`src/rtl/dmux_stream_if.sv`:
```
// Handshake bundle for dmux_stream: one upstream word port and NCH downstream channel ports.
// The master side is the producer/consumer environment; the slave side is the demux itself.
interface dmux_stream_if #(
    parameter int WIDTH = 16,
    parameter int NCH   = 4,
    parameter int SELW  = 2,
    parameter int CNTW  = 8
);
    logic [WIDTH-1:0]     I;
    logic [SELW-1:0]      SEL;
    logic                 BCAST;
    logic                 I_VALID;
    logic                 I_READY;
    logic [NCH*WIDTH-1:0] A;
    logic [NCH-1:0]       A_VALID;
    logic [NCH-1:0]       A_READY;
    logic                 DROP;
    logic [CNTW-1:0]      DROP_CNT;

    modport master (
        output I, SEL, BCAST, I_VALID, A_READY,
        input  I_READY, A, A_VALID, DROP, DROP_CNT
    );

    modport slave (
        input  I, SEL, BCAST, I_VALID, A_READY,
        output I_READY, A, A_VALID, DROP, DROP_CNT
    );
endinterface

```
`src/rtl/dmux_stream.sv`:
```
// Registered 1-to-NCH demultiplexer with a one-entry holding register per channel,
// all-or-nothing broadcast, and a saturating counter of words addressed past the last channel.
module dmux_stream #(
    parameter int WIDTH = 16,
    parameter int NCH   = 4,
    parameter int SELW  = 2,
    parameter int CNTW  = 8
) (
    input logic          CLK,
    input logic          RST,
    dmux_stream_if.slave bus
);
    logic [NCH*WIDTH-1:0] data_q, data_d;
    logic [NCH-1:0]       valid_q, valid_d;
    logic                 drop_q, drop_d;
    logic [CNTW-1:0]      cnt_q, cnt_d;

    logic [NCH-1:0] free;
    logic [NCH-1:0] sel_hit;
    logic [NCH-1:0] load;
    logic           in_range;
    logic           accept;
    logic           xfer;

    function automatic logic [CNTW-1:0] sat_inc(input logic [CNTW-1:0] v);
        return (&v) ? v : v + CNTW'(1);
    endfunction

    // sel_hit is all-zero for SEL >= NCH, which doubles as the out-of-range detect.
    always_comb begin
        free    = '0;
        sel_hit = '0;
        for (int c = 0; c < NCH; c++) begin
            free[c]    = !valid_q[c] || bus.A_READY[c];
            sel_hit[c] = (32'(bus.SEL) == c);
        end
        in_range = |sel_hit;

        if (bus.BCAST)
            accept = &free;
        else if (in_range)
            accept = |(sel_hit & free);
        else
            accept = 1'b1;
    end

    assign bus.I_READY = !RST && accept;
    assign xfer        = bus.I_VALID && bus.I_READY;

    always_comb begin
        load    = '0;
        data_d  = data_q;
        valid_d = valid_q;
        if (xfer)
            load = bus.BCAST ? {NCH{1'b1}} : sel_hit;

        // A reload at the same edge as a drain wins, so the channel stays valid with no bubble.
        for (int c = 0; c < NCH; c++) begin
            if (load[c]) begin
                data_d[c*WIDTH +: WIDTH] = bus.I;
                valid_d[c]               = 1'b1;
            end else if (bus.A_READY[c]) begin
                valid_d[c] = 1'b0;
            end
        end

        drop_d = xfer && !bus.BCAST && !in_range;
        cnt_d  = drop_d ? sat_inc(cnt_q) : cnt_q;
    end

    always_ff @(posedge CLK) begin
        if (RST) begin
            data_q  <= '0;
            valid_q <= '0;
            drop_q  <= 1'b0;
            cnt_q   <= '0;
        end else begin
            data_q  <= data_d;
            valid_q <= valid_d;
            drop_q  <= drop_d;
            cnt_q   <= cnt_d;
        end
    end

    assign bus.A        = data_q;
    assign bus.A_VALID  = valid_q;
    assign bus.DROP     = drop_q;
    assign bus.DROP_CNT = cnt_q;
endmodule
```
`src/flat_wrapper.sv`:
```
// flat-port wrapper written by rule: the top's interface ports become plain ports
module dmux_stream_flat 
#(
    parameter int WIDTH = 16,
    parameter int NCH   = 4,
    parameter int SELW  = 2,
    parameter int CNTW  = 8
)
  (CLK, RST, bus_I, bus_SEL, bus_BCAST, bus_I_VALID, bus_A_READY, bus_I_READY, bus_A, bus_A_VALID, bus_DROP, bus_DROP_CNT);
  dmux_stream_if #(.WIDTH(WIDTH), .NCH(NCH), .SELW(SELW), .CNTW(CNTW)) bus_i ();
  input logic CLK;
  input logic RST;
  input wire logic [$bits(bus_i.I)-1:0] bus_I;
  input wire logic [$bits(bus_i.SEL)-1:0] bus_SEL;
  input wire logic [$bits(bus_i.BCAST)-1:0] bus_BCAST;
  input wire logic [$bits(bus_i.I_VALID)-1:0] bus_I_VALID;
  input wire logic [$bits(bus_i.A_READY)-1:0] bus_A_READY;
  output wire logic [$bits(bus_i.I_READY)-1:0] bus_I_READY;
  output wire logic [$bits(bus_i.A)-1:0] bus_A;
  output wire logic [$bits(bus_i.A_VALID)-1:0] bus_A_VALID;
  output wire logic [$bits(bus_i.DROP)-1:0] bus_DROP;
  output wire logic [$bits(bus_i.DROP_CNT)-1:0] bus_DROP_CNT;
  assign bus_i.I = bus_I;
  assign bus_i.SEL = bus_SEL;
  assign bus_i.BCAST = bus_BCAST;
  assign bus_i.I_VALID = bus_I_VALID;
  assign bus_i.A_READY = bus_A_READY;
  assign bus_I_READY = bus_i.I_READY;
  assign bus_A = bus_i.A;
  assign bus_A_VALID = bus_i.A_VALID;
  assign bus_DROP = bus_i.DROP;
  assign bus_DROP_CNT = bus_i.DROP_CNT;
  dmux_stream #(.WIDTH(WIDTH), .NCH(NCH), .SELW(SELW), .CNTW(CNTW)) u_core (.CLK(CLK), .RST(RST), .bus(bus_i));
endmodule
```
`config.mk`:
```
export PLATFORM = asap7
export DESIGN_NAME = dmux_stream_flat
export DESIGN_NICKNAME = d
export VERILOG_FILES = /design/src/rtl/dmux_stream_if.sv /design/src/rtl/dmux_stream.sv /design/src/flat_wrapper.sv
export SDC_FILE = /design/constraint.sdc
export NUM_CORES = 1
export LEC_CHECK = 0
export CAP_MARGIN = 40
export CELL_PAD_IN_SITES_DETAIL_PLACEMENT = 0
export CELL_PAD_IN_SITES_GLOBAL_PLACEMENT = 1
export CORE_ASPECT_RATIO = 0.7
export CORE_UTILIZATION = 42
export CORNER = BC
export DETAILED_ROUTE_END_ITERATION = 16
export DONT_BUFFER_PORTS = 1
export GPL_TIMING_DRIVEN = 0
export PLACE_DENSITY = 0.81
export SLEW_MARGIN = 25
export SYNTH_ARGS = -nofsm -noshare
export SYNTH_HDL_FRONTEND = slang
export SYNTH_SLANG_ARGS = --single-unit
```
`constraint.sdc`:
```
# times in ps, capacitances in fF
create_clock -name CLK -period 220 [get_ports CLK]
set_input_delay 33 -clock CLK [delete_from_list [all_inputs] [get_ports CLK]]
set_output_delay 33 -clock CLK [all_outputs]
set_load 5 [all_outputs]
```
-- Yosys cells after proc, flatten, opt, wreduce, memory -nomap -nowiden
Index checks and enable logic that the tools add are counted.
- output and inout bits: 78
- logic and storage cells: 53
- flip-flop bits (word level): 77
- bits of input ports: 26
- equality and inequality tests: 3
- add/subtract/negate cells: 1
- reductions and logical operators: 25
- bitwise operators: 2
- mux-type cells: 12
- operators with widths (operator ; number):
    2-to-1 mux 1 bit ; 10
    adder 8 x 1 -> 8 bit, second input constant ; 1
    2-to-1 mux 4 bit ; 2
    AND reduction 8 bit ; 1
    nonzero test 2 bit ; 4
    OR reduction 4 bit ; 2
    zero test 1 bit ; 7
    bitwise AND 4 bit ; 1
    == test 2 bit, second input constant ; 2
    logical AND 1 bit ; 4
    logical OR 1 bit ; 4
    AND reduction 4 bit ; 1
    == test 2 x 1 -> 1 bit, second input constant ; 1
    zero test 2 bit ; 1
    AND reduction 2 bit ; 1
    inverter 1 bit ; 1

-- Logic depth before layout (Yosys ltp)
Gate-level depths: netlist (run 1).
- depth after elaboration: 11
- depth in mapped cells: 8
- depth with buffers taken out: 5

-- Least setup slack after synthesis (run 1)
OpenSTA, ideal clock, no wires.
- path type: flip-flop to flip-flop
- from: reg u_core.valid_q[0], in the netlist u_core.bus.A_VALID[0]
- to: reg u_core.data_q[34], in the netlist u_core.bus.A[34]
- setup slack: 8.2 ps
- arrival: 196.6 ps
- buffers on the path: 2
- data required time: 204.8 ps
- clock period less this slack: 211.8 ps
- cell stages (with the launch flop): 8
- cells stage by stage: DFFHQNx1 -> OR3x1 -> OA211x2 -> OR4x1 -> BUFx6f -> NAND2x1 -> BUFx2 -> OA211x2
- longest elaborated chain between the ends: 9
- ends and longest elaborated chain (what ; line ; text):
    start: declaration ; dmux_stream.sv:14 ; logic [NCH-1:0] valid_q, valid_d;
    start signal: assignment ; dmux_stream.sv:79 ; valid_q <= valid_d;
    zero test 1 bit * ; dmux_stream.sv:34 ; free[c] = !valid_q[c] || bus.A_READY[c];
    logical OR 1 bit * ; dmux_stream.sv:34 ;
    bitwise AND 4 bit ; dmux_stream.sv:42 ; accept = |(sel_hit & free);
    OR reduction 4 bit ; dmux_stream.sv:42 ;
    2-to-1 mux 1 bit ; dmux_stream.sv:41 ; else if (in_range)
    2-to-1 mux 1 bit * ; dmux_stream.sv:39 ; if (bus.BCAST)
    logical AND 1 bit * ; dmux_stream.sv:47 ; assign bus.I_READY = !RST && accept;
    logical AND 1 bit * ; dmux_stream.sv:48 ; assign xfer = bus.I_VALID && bus.I_READY;
    2-to-1 mux 4 bit * ; dmux_stream.sv:54 ; if (xfer)
    end signal: assignment ; dmux_stream.sv:78 ; data_q <= data_d;
    end: declaration ; dmux_stream.sv:13 ; logic [NCH*WIDTH-1:0] data_q, data_d;
Every way passes the cells marked *; elsewhere a longest branch is shown, timed or not.
A chain may end at the register's enable or synchronous reset.

-- Final worst setup path (run 1)
- from: reg u_core.valid_q[2], in the netlist u_core.bus.A_VALID[2]
- to: out bus_I_READY
- longest elaborated chain between the ends: 7
- ends and longest elaborated chain (what ; line ; text):
    zero test 1 bit * ; dmux_stream.sv:34 ;
    logical OR 1 bit * ; dmux_stream.sv:34 ;
    bitwise AND 4 bit ; dmux_stream.sv:42 ;
    OR reduction 4 bit ; dmux_stream.sv:42 ;
    2-to-1 mux 1 bit ; dmux_stream.sv:41 ;
    2-to-1 mux 1 bit * ; dmux_stream.sv:39 ;
    logical AND 1 bit * ; dmux_stream.sv:47 ;
    end: declaration ; flat_wrapper.sv:18 ; output wire logic [$bits(bus_i.I_READY)-1:0] bus_I_READY;
Marked as above.

==> results of run 1 <==
critical path, cell delays in order, from the launching register on:
cell,delay [ps]
DFFHQNx1,44
OR2x2,21
OA211x2,22
OR4x1,25
BUFx6f,15
BUFx12f,12
AND3x4,20
kinds of logic (layout without fill, tap and decap cells):
group | Yosys count | after routing | synth area share (%)
flip-flops | 68 | 68 | 47.0
other | 1 | 9 | 0.104
AO/OA/AOI/OAI | 140 | 140 | 34.2
buffers and inverters | 108 | 154 | 14.9
AND/OR/NAND/NOR | 18 | 18 | 3.77
metal layers:
layer | GRT usage, % | wire [µm] | up-vias
M1 | - | - | 1205
M2 | 20.3 | 412 | 1719
M3 | 14.5 | 424 | 258
M4 | 6.63 | 170 | 68
M5 | 2.93 | 57 | 0
M6 | 0 | 0 | 0
M7 | 0 | 0 | -
state kept, by name, indices dropped and copies added (netlist names):
signal and cells:
u_core.bus.A 64, u_core.bus.A_VALID 4
worst paths after layout:
check	slack, ps	endpoint	start
worst max register to register	-14	u_core.bus.A[10]	u_core.bus.A_VALID[2]
worst min register to register	50	u_core.bus.A[42]	u_core.bus.A[42]
worst min-delay path	4	u_core.bus.A_VALID[3]	bus_A_READY[3]
worst max-delay path	-22	bus_I_READY	u_core.bus.A_VALID[2]
power breakdown:
part,internal [W],switching (W),total (W)
clock,0.000296,0.000171,0.000467
sequential,0.000524,0.0000126,0.000536
combinational,0.000127,0.000186,0.000313
total,0.000947,0.000369,0.00132
placed cells by master (no fill, tap or decap):
| cell type | Yosys | routed |
|---|---|---|
| AOI21x1 | 5 | 5 |
| BUFx4 | 0 | 9 |
| OA21x2 | 1 | 1 |
| TIELOx1 | 1 | 9 |
| NAND2x2 | 0 | 4 |
| DFFHQNx1 | 68 | 68 |
| OA211x2 | 64 | 64 |
| BUFx2 | 28 | 48 |
| OAI21x1 | 1 | 1 |
| BUFx4f | 0 | 2 |
| OR2x2 | 4 | 4 |
| INVx1 | 71 | 71 |
| BUFx12f | 0 | 1 |
| AO21x1 | 67 | 67 |
| AND3x1 | 8 | 7 |
| AND3x4 | 0 | 1 |
| OR3x1 | 1 | 1 |
| OAI22x1 | 2 | 2 |
| BUFx3 | 3 | 10 |
| BUFx6f | 6 | 8 |
| OR4x1 | 1 | 1 |
| BUFx12 | 0 | 4 |
| BUFx24 | 0 | 1 |
metrics by stage:
step	setup TNS, ps	cells	utilization, %
after global placement	-285	403	45.8
after floorplan	0	343	-
after global routing	-771	449	51.5
after detailed placement	-234	403	45.8
final	-568	449	51.5
after CTS	-434	447	51.2
final cells by class:
type	instances	area (µm²)	area share (%)
plain buffers	37	3.54	7.12
clock buffers	16	2.48	4.98
inverters	71	3.11	6.24
multi-input cells	158	16.4	32.9
flip-flops and latches	68	19.8	39.8
well taps	60	1.75	3.52
tie cells	9	0.394	0.791
repair buffers	30	2.30	4.63
what timing repair did:
item,in CTS,in global routing
hold buffers,22,0
endpoints found under the setup margin,37,63
setup buffers,6,2
resized for setup,15,2
gates cloned,0,0
endpoints found under the hold margin,68,0
pin swaps,4,3
==> summary.md, run 1 <==
| Metric | Value |
|---|---|
| Status | `finished with violations` |
| Failing checks | `negative setup slack` |
| PortBufs | `0` |
| Die width | `14.0 µm` |
| CTS tree | `done` |
| Hold Crit Depth | `3` |
| Tightest Pin Transition | `43.1 ps` |
| Post-DRT Antenna Nets | `0` |
| Most common cell in the netlist | `INVx1` |
| Critical Path Start Type | `register` |
| Die area | `145 µm²` |
| Top-level I/O count | `104` |
| Final Max Slew Viols | `0` |
| First-pass GRT wire length | `1560 µm` |
| Final wirelength | `1060 µm` |
| Leak | `31.0 nW` |
| Final WS setup | `-22.2 ps` |
| Number of library cell types mapped by synthesis | `17` |
| Post-synthesis cell count | `335` |
| Die H | `10.4 µm` |
| WHS | `4.03 ps` |
| Pre-CTS WS | `-7.07 ps` |
| Vias per inst | `7.24` |
| H-tree levels | `3` |
| Max-cap violations | `0` |
| Wire per inst | `2.37 µm` |
| Share of cells above drive strength 1 | `40.4%` |
| Area grow syn2layout | `18.0%` |
| Ys async rst share | `0%` |
| Fillers | `497` |
| CTS Root Cell | `BUFx4` |
| Initial core utilization | `43.6%` |
| Initial DRC count | `57` |
| Post-synthesis sequential area ratio | `47.0%` |
| CP Capture Type | `output port` |
| YS warnings | `1` |
| Core footprint | `96.7 µm²` |
| Skew-Pair Late Insertion Delay | `47 ps` |
| Initial DRT Pass Iterations | `4` |
| Clock Tree Buf Depth | `2` |
| Grt ovf | `0` |
| CP arrival | `209 ps` |
| CTS sink count | `68` |
| #FFs+latches synth | `68` |
| Final period util | `110%` |
| Worst setup path category | `reg2out` |
| Worst hold path class | `in2reg` |
| Vias post-DR | `3250` |
| Synth area leader | `DFFHQNx1` |
| Slew HR | `86.5%` |
| All-Layer GR Usage | `8.93%` |
| Nets | `410` |
| Fin. Hold Viols | `0` |
| Max VDD drop | `6.09 mV` |
| Worst-path clk slew | `16 ps` |
| Diodes inserted | `0` |
| Crit-path max FO | `3` |
| Req. time, crit path | `187 ps` |
| Pin count of the biggest net entering global routing | `12` |
| # setup viols final | `45` |
| Leading post-synthesis cells by cell area | `DFFHQNx1, OA211x2, AO21x1` |
| Reg2Reg Depth | `9` |
| RSZ-0062 raised after global routing | `true` |
| Post-synth top flop | `DFFHQNx1` |
| Num CTS Buffers | `9` |
| Setup Skew | `2.68 ps` |
| Pwr Total | `0.00132 W` |
| Placed instance area | `44.3 µm²` |
| DP HPWL | `787 µm` |
| Synthesized area per cell | `0.126 µm²` |
| Final min period | `242 ps` |
| Row count | `30` |
| DRC viols | `0` |
| Finished Cell Area | `49.8 µm²` |
| Pwr dens | `26400 nW/µm²` |
| GP Congestion | `0.552` |
| Mapped cell area | `42.2 µm²` |
| Post-synth top area share | `47.0%` |
| Fmax | `4.13 GHz` |
| Vias in the first global route | `2781` |
| Synth cell count leaders | `INVx1, DFFHQNx1, AO21x1, OA211x2, BUFx2` |
(Power assumes the default switching activity.)
==> run 2: changes to the inputs <==
Settings changed: BUFFER_PORTS_ARGS set to -buffer_cell BUFx4_ASAP7_75t_R, CORE_UTILIZATION 42 to 35, DONT_BUFFER_PORTS 1 to not set.
==> summary.md, run 2 (synthesis gave the netlist of run 1 again) <==
| Metric | Value |
|---|---|
| Detailed-routing wirelength on M2 | `494 µm` |
| P_int | `0.000954 W` |
| Die H | `11.2 µm` |
| GP Congestion | `0.564` |
| DR WL M3 | `490 µm` |
| Initial DRC count | `70` |
| Hold Crit Depth | `3` |
| Worst Hold End | `u_core.bus.A_VALID[1]` |
| Post-route insts no fill | `543` |
| CTS Root Cell | `BUFx4` |
| Vias in the first global route | `3287` |
| # setup viols final | `64` |
| Die area | `169 µm²` |
| Clock power frac | `28.2%` |
| Commonest non-fill, non-tap cell in the layout | `BUFx4` |
| PortBufs | `93` |
| HP Start | `RST` |
| Placed instance area | `53.9 µm²` |
| Slew HR | `89.6%` |
| Num CTS Buffers | `9` |
| Row count | `33` |
| Finished Cell Area | `60.9 µm²` |
| DP HPWL | `858 µm` |
| Most frequent cells in the layout | `BUFx4, INVx1, DFFHQNx1` |
| Final wirelength | `1180 µm` |
| Initial DRT Pass Iterations | `4` |
| Psw | `0.000390 W` |
| Failing checks | `negative setup slack` |
| Grt ovf | `0` |
| Final period util | `113%` |
| Share of cells above drive strength 1 | `51.2%` |
| Pin count of the biggest net entering global routing | `12` |
| Fraction of power consumed by combinational cells | `32.0%` |
| First-pass GRT wire length | `1720 µm` |
| CP arrival | `215 ps` |
| Top-level I/O count | `104` |
| Sw frac | `29.0%` |
| Max reg flops | `64` |
| Crit-path max FO | `2` |
| Fin. Hold Viols | `0` |
| Flop2flop setup slack | `-19 ps` |
| Max-cap violations | `0` |
| Clock Tree Buf Depth | `2` |
| M4 WL post-DR | `152 µm` |
| Pwr Total | `0.00134 W` |
| Critical Path Start Type | `register` |
| CP Capture Type | `output port` |
| Status | `finished with violations` |
| Core footprint | `116 µm²` |
| Placed cell count | `502` |
| Worst setup path category | `reg2out` |
| WHS | `9.01 ps` |
| Tightest Pin Transition | `33.3 ps` |
| Fin util | `52.3%` |
| Worst-path clk slew | `16 ps` |
| Worst hold path class | `in2reg` |
| CTS tree | `done` |
| Reg2Reg Depth | `10` |
| Final Max Slew Viols | `0` |
| Crit Reg-Reg Endpoint | `u_core.bus.A[33]` |
| Req. time, crit path | `187 ps` |
| CTS sink count | `68` |
| Diodes inserted | `0` |
| Vias post-DR | `3682` |
| Initial core utilization | `36.2%` |
| Leak | `42.8 nW` |
| Final min period | `248 ps` |
| Final WS setup | `-27.5 ps` |
| Pwr dens | `22100 nW/µm²` |
| H-tree levels | `3` |
| Uppermost layer routed | `M5` |
| Vias per inst | `6.78` |
| Fmax | `4.04 GHz` |
| Flop pwr share | `39.9%` |
| All-Layer GR Usage | `8.27%` |
| Reg-to-Reg Start | `u_core.bus.A_VALID[0]` |
| Area grow syn2layout | `44.3%` |
| Post-DRT Antenna Nets | `0` |
| Wire per inst | `2.18 µm` |
| Skew-Pair Late Insertion Delay | `46 ps` |
| Setup Skew | `2.30 ps` |
| DRC viols | `0` |
| RSZ-0062 raised after global routing | `true` |
| Nets | `498` |
| Die width | `15.1 µm` |
| Max VDD drop | `5.48 mV` |
[run 2: changes by cell type in the layout (fill, tap and decap cells not counted)]
cell / delta
BUFx4: +92
BUFx2: -21
BUFx12f: +11
BUFx6f: +5
INVx3: +2
AND3x1: +1
AND3x4: -1
BUFx12: -1
BUFx24: -1
BUFx3: +1
[run 2: repair_timing]
item                                    in CTS  in global routing
endpoints found under the hold margin        4                  0
gates resized for setup                     14                 36
setup buffers                                6                 12
pin swaps                                    2                  0
hold buffers                                 1                  0
cloned                                       0                  7
endpoints found under the setup margin      37                 63
[run 2: metal layers]
layer,track usage (%),vias to the layer above
M7,0,-
M6,0,0
M5,2.43,0
M4,4.09,65
M3,13.8,289
M2,20.4,1947
M1,-,1381
[run 2: how the worst max path moves through the flow]
stage / startpoint / end / slack, ps
floorplan: u_core.bus.A_VALID[0] / u_core.bus.A[34] / 8
global placement: bus_SEL[1] / bus_I_READY / -18
detailed placement: bus_SEL[1] / bus_I_READY / -16
CTS: u_core.bus.A_VALID[0] / bus_I_READY / -27
global route: u_core.bus.A_VALID[0] / bus_I_READY / -35
finish: u_core.bus.A_VALID[0] / bus_I_READY / -28
[run 2: per-stage QoR]
stage | setup WS (ps) | TNS [ps]
finish | -27.5 | -811
global route | -34.9 | -1190
CTS | -26.6 | -348
detailed placement | -16.5 | -526
global placement | -18.2 | -573
floorplan | 8.17 | 0
[run 2: layout make-up]
class | instances | area (µm²)
clock inverter | 2 | 0.146
tie | 9 | 0.394
tap | 66 | 1.92
multi-input combinational | 158 | 16.2
clock buffer | 14 | 1.81
buffer | 36 | 4.10
timing repair buffer | 119 | 13.3
inverter | 71 | 3.11
fill | 570 | 55.6
sequential | 68 | 19.8
[run 2: worst max-delay path: stages, from the launching register on]
cell	delay, ps
DFFHQNx1	40
OR3x1	22
OA211x2	25
OR4x1	26
BUFx6f	15
BUFx12f	12
AND3x1	12
BUFx6f	14
[run 2: power groups by stage]
stage	clock, W	sequential, W	combinational [W]
6_report	0.000379	0.000536	0.000430
5_1_grt	0.000393	0.000538	0.000444
4_1_cts	0.000378	0.000537	0.000392
3_5_place_dp	0	0.000553	0.000380
3_3_place_gp	0	0.000553	0.000377
2_1_floorplan	0	0.000552	0.000259
==> run 3: changes to the inputs <==
==> constraint.sdc (replaced) <==
# times in ps, capacitances in fF
create_clock -name CLK -period 220 [get_ports CLK]
set_input_delay 33 -clock CLK [delete_from_list [all_inputs] [get_ports CLK]]
set_output_delay 33 -clock CLK [all_outputs]
set_load 10 [all_outputs]
==> summary.md, run 3 (synthesis gave the netlist of run 1 again) <==
| Metric | Value |
|---|---|
| Max VDD drop | `5.88 mV` |
| Flop pwr share | `35.7%` |
| M4 WL post-DR | `176 µm` |
| Detailed-routing wirelength on M2 | `474 µm` |
| Fin util | `53.1%` |
| H-tree levels | `3` |
| Share of cells above drive strength 1 | `51.6%` |
| Final WS setup | `-32.1 ps` |
| Die H | `11.2 µm` |
| DR WL M3 | `503 µm` |
| Most frequent cells in the layout | `BUFx4, INVx1, DFFHQNx1` |
| Reg2Reg Depth | `10` |
| Req. time, crit path | `187 ps` |
| Vias per inst | `6.66` |
| Top-level I/O count | `104` |
| Final Max Slew Viols | `0` |
| Clock Tree Buf Depth | `2` |
| Critical Path End | `bus_I_READY` |
| CTS Root Cell | `BUFx4` |
| Tightest Pin Transition | `33.9 ps` |
| Slew HR | `89.4%` |
| Core footprint | `116 µm²` |
| Worst setup path category | `reg2out` |
| CP arrival | `219 ps` |
| Psw | `0.000489 W` |
| Post-DRT Antenna Nets | `0` |
| CTS tree | `done` |
| DRC viols | `0` |
| Vias in the first global route | `3249` |
| Fin. Hold Viols | `0` |
| First-pass GRT wire length | `1690 µm` |
| Num CTS Buffers | `9` |
| Final period util | `115%` |
| Max-cap violations | `0` |
| Diodes inserted | `0` |
| Worst-path clk slew | `18 ps` |
| Setup Skew | `2.84 ps` |
| Pwr Total | `0.00150 W` |
| Pwr dens | `24200 nW/µm²` |
| P_int | `0.00101 W` |
| CP Capture Type | `output port` |
| Critical Path Start Type | `register` |
| All-Layer GR Usage | `8.19%` |
| Failing checks | `negative setup slack` |
| Commonest non-fill, non-tap cell in the layout | `BUFx4` |
| # setup viols final | `66` |
| Clock power frac | `29.5%` |
| GP Congestion | `0.560` |
| Post-route insts no fill | `545` |
| Flop2flop setup slack | `-19 ps` |
| Fmax | `3.97 GHz` |
| Grt ovf | `0` |
| Crit-path max FO | `2` |
| Final wirelength | `1210 µm` |
| Vias post-DR | `3631` |
| PortBufs | `93` |
| Placed cell count | `502` |
| Fraction of power consumed by combinational cells | `34.8%` |
| Skew-Pair Late Insertion Delay | `47 ps` |
| Initial core utilization | `36.2%` |
| Max reg flops | `64` |
| Initial DRT Pass Iterations | `4` |
| Reg-to-Reg Start | `u_core.bus.A_VALID[0]` |
| Area grow syn2layout | `46.8%` |
| Worst hold path class | `in2reg` |
| Die width | `15.1 µm` |
| Setup crit start | `u_core.bus.A_VALID[0]` |
| Pre-CTS WS | `-22.3 ps` |
| Row count | `33` |
| DP HPWL | `852 µm` |
| Total Neg Setup Slack | `-692 ps` |
| Die area | `169 µm²` |
| CTS sink count | `68` |
| Final min period | `252 ps` |
| Pin count of the biggest net entering global routing | `13` |
| Initial DRC count | `53` |
| Sw frac | `32.7%` |
| Status | `finished with violations` |
| Crit Reg-Reg Endpoint | `u_core.bus.A[2]` |
| RSZ-0062 raised after global routing | `true` |
| Leak | `44.2 nW` |
| Wire per inst | `2.22 µm` |
| Nets | `500` |
[run 3: layout make-up]
| type | count | area (µm²) |
|---|---|---|
| Sequential cell | 68 | 19.8 |
| Buffer | 36 | 4.13 |
| Fill cell | 582 | 54.6 |
| Tap cell | 66 | 1.92 |
| Tie cell | 9 | 0.394 |
| Clock inverter | 3 | 0.248 |
| Multi-Input combinational cell | 158 | 16.4 |
| Clock buffer | 13 | 2.06 |
| Timing Repair Buffer | 121 | 13.8 |
| Inverter | 71 | 3.11 |
[run 3: worst min-delay path by stage]
| stage | startpoint | endpoint | slack (ps) | cells past startpoint |
|---|---|---|---|---|
| after CTS | RST | u_core.bus.A_VALID[2] | 7 | 3 |
| after floorplan | bus_A_READY[0] | u_core.bus.A_VALID[0] | 42 | 2 |
| after detailed placement | RST | u_core.bus.A_VALID[2] | 48 | 2 |
| final | bus_A_READY[0] | u_core.bus.A_VALID[0] | 9 | 3 |
| after global placement | RST | u_core.bus.A_VALID[1] | 47 | 2 |
| after global routing | bus_A_READY[0] | u_core.bus.A_VALID[0] | 7 | 3 |
[run 3: routing by layer]
| metal | global-route usage, % | share of wire, % | vias to the layer above |
|---|---|---|---|
| M4 | 4.23 | 15 | 67 |
| M7 | 0 | 0 | - |
| M5 | 2.50 | 4.4 | 0 |
| M2 | 19.5 | 39 | 1867 |
| M6 | 0 | 0 | 0 |
| M1 | - | - | 1385 |
| M3 | 14.0 | 42 | 312 |
[run 3: timing repair]
item	CTS	global route
hold buffers	1	0
pin swaps	2	2
setup buffers	4	15
setup endpoints to repair	37	58
gates resized for setup	13	49
hold endpoints to repair	4	0
cloned	0	8
[run 3: stage by stage]
stage | hold slack (ps) | cell area, µm²
floorplan | 41.7 | 42.5
global placement | 47.4 | 53.9
detailed placement | 47.7 | 53.9
CTS | 7.21 | 57.1
global route | 6.93 | 61.9
finish | 8.60 | 61.9
[run 3: critical path: stages (launching register included)]
cell	delay, ps
DFFHQNx1	41
OR3x1	22
OA211x2	25
OR4x1	32
BUFx6f	16
AND3x4	18
BUFx6f	16
[run 3: power by group through the flow]
stage,Sequential [W],Combinational [W],Clock (W)
after CTS,0.000536,0.000474,0.000442
after detailed placement,0.000553,0.000464,0
after floorplan,0.000552,0.000343,0
final,0.000535,0.000521,0.000442
after global routing,0.000537,0.000535,0.000457
after global placement,0.000553,0.000461,0
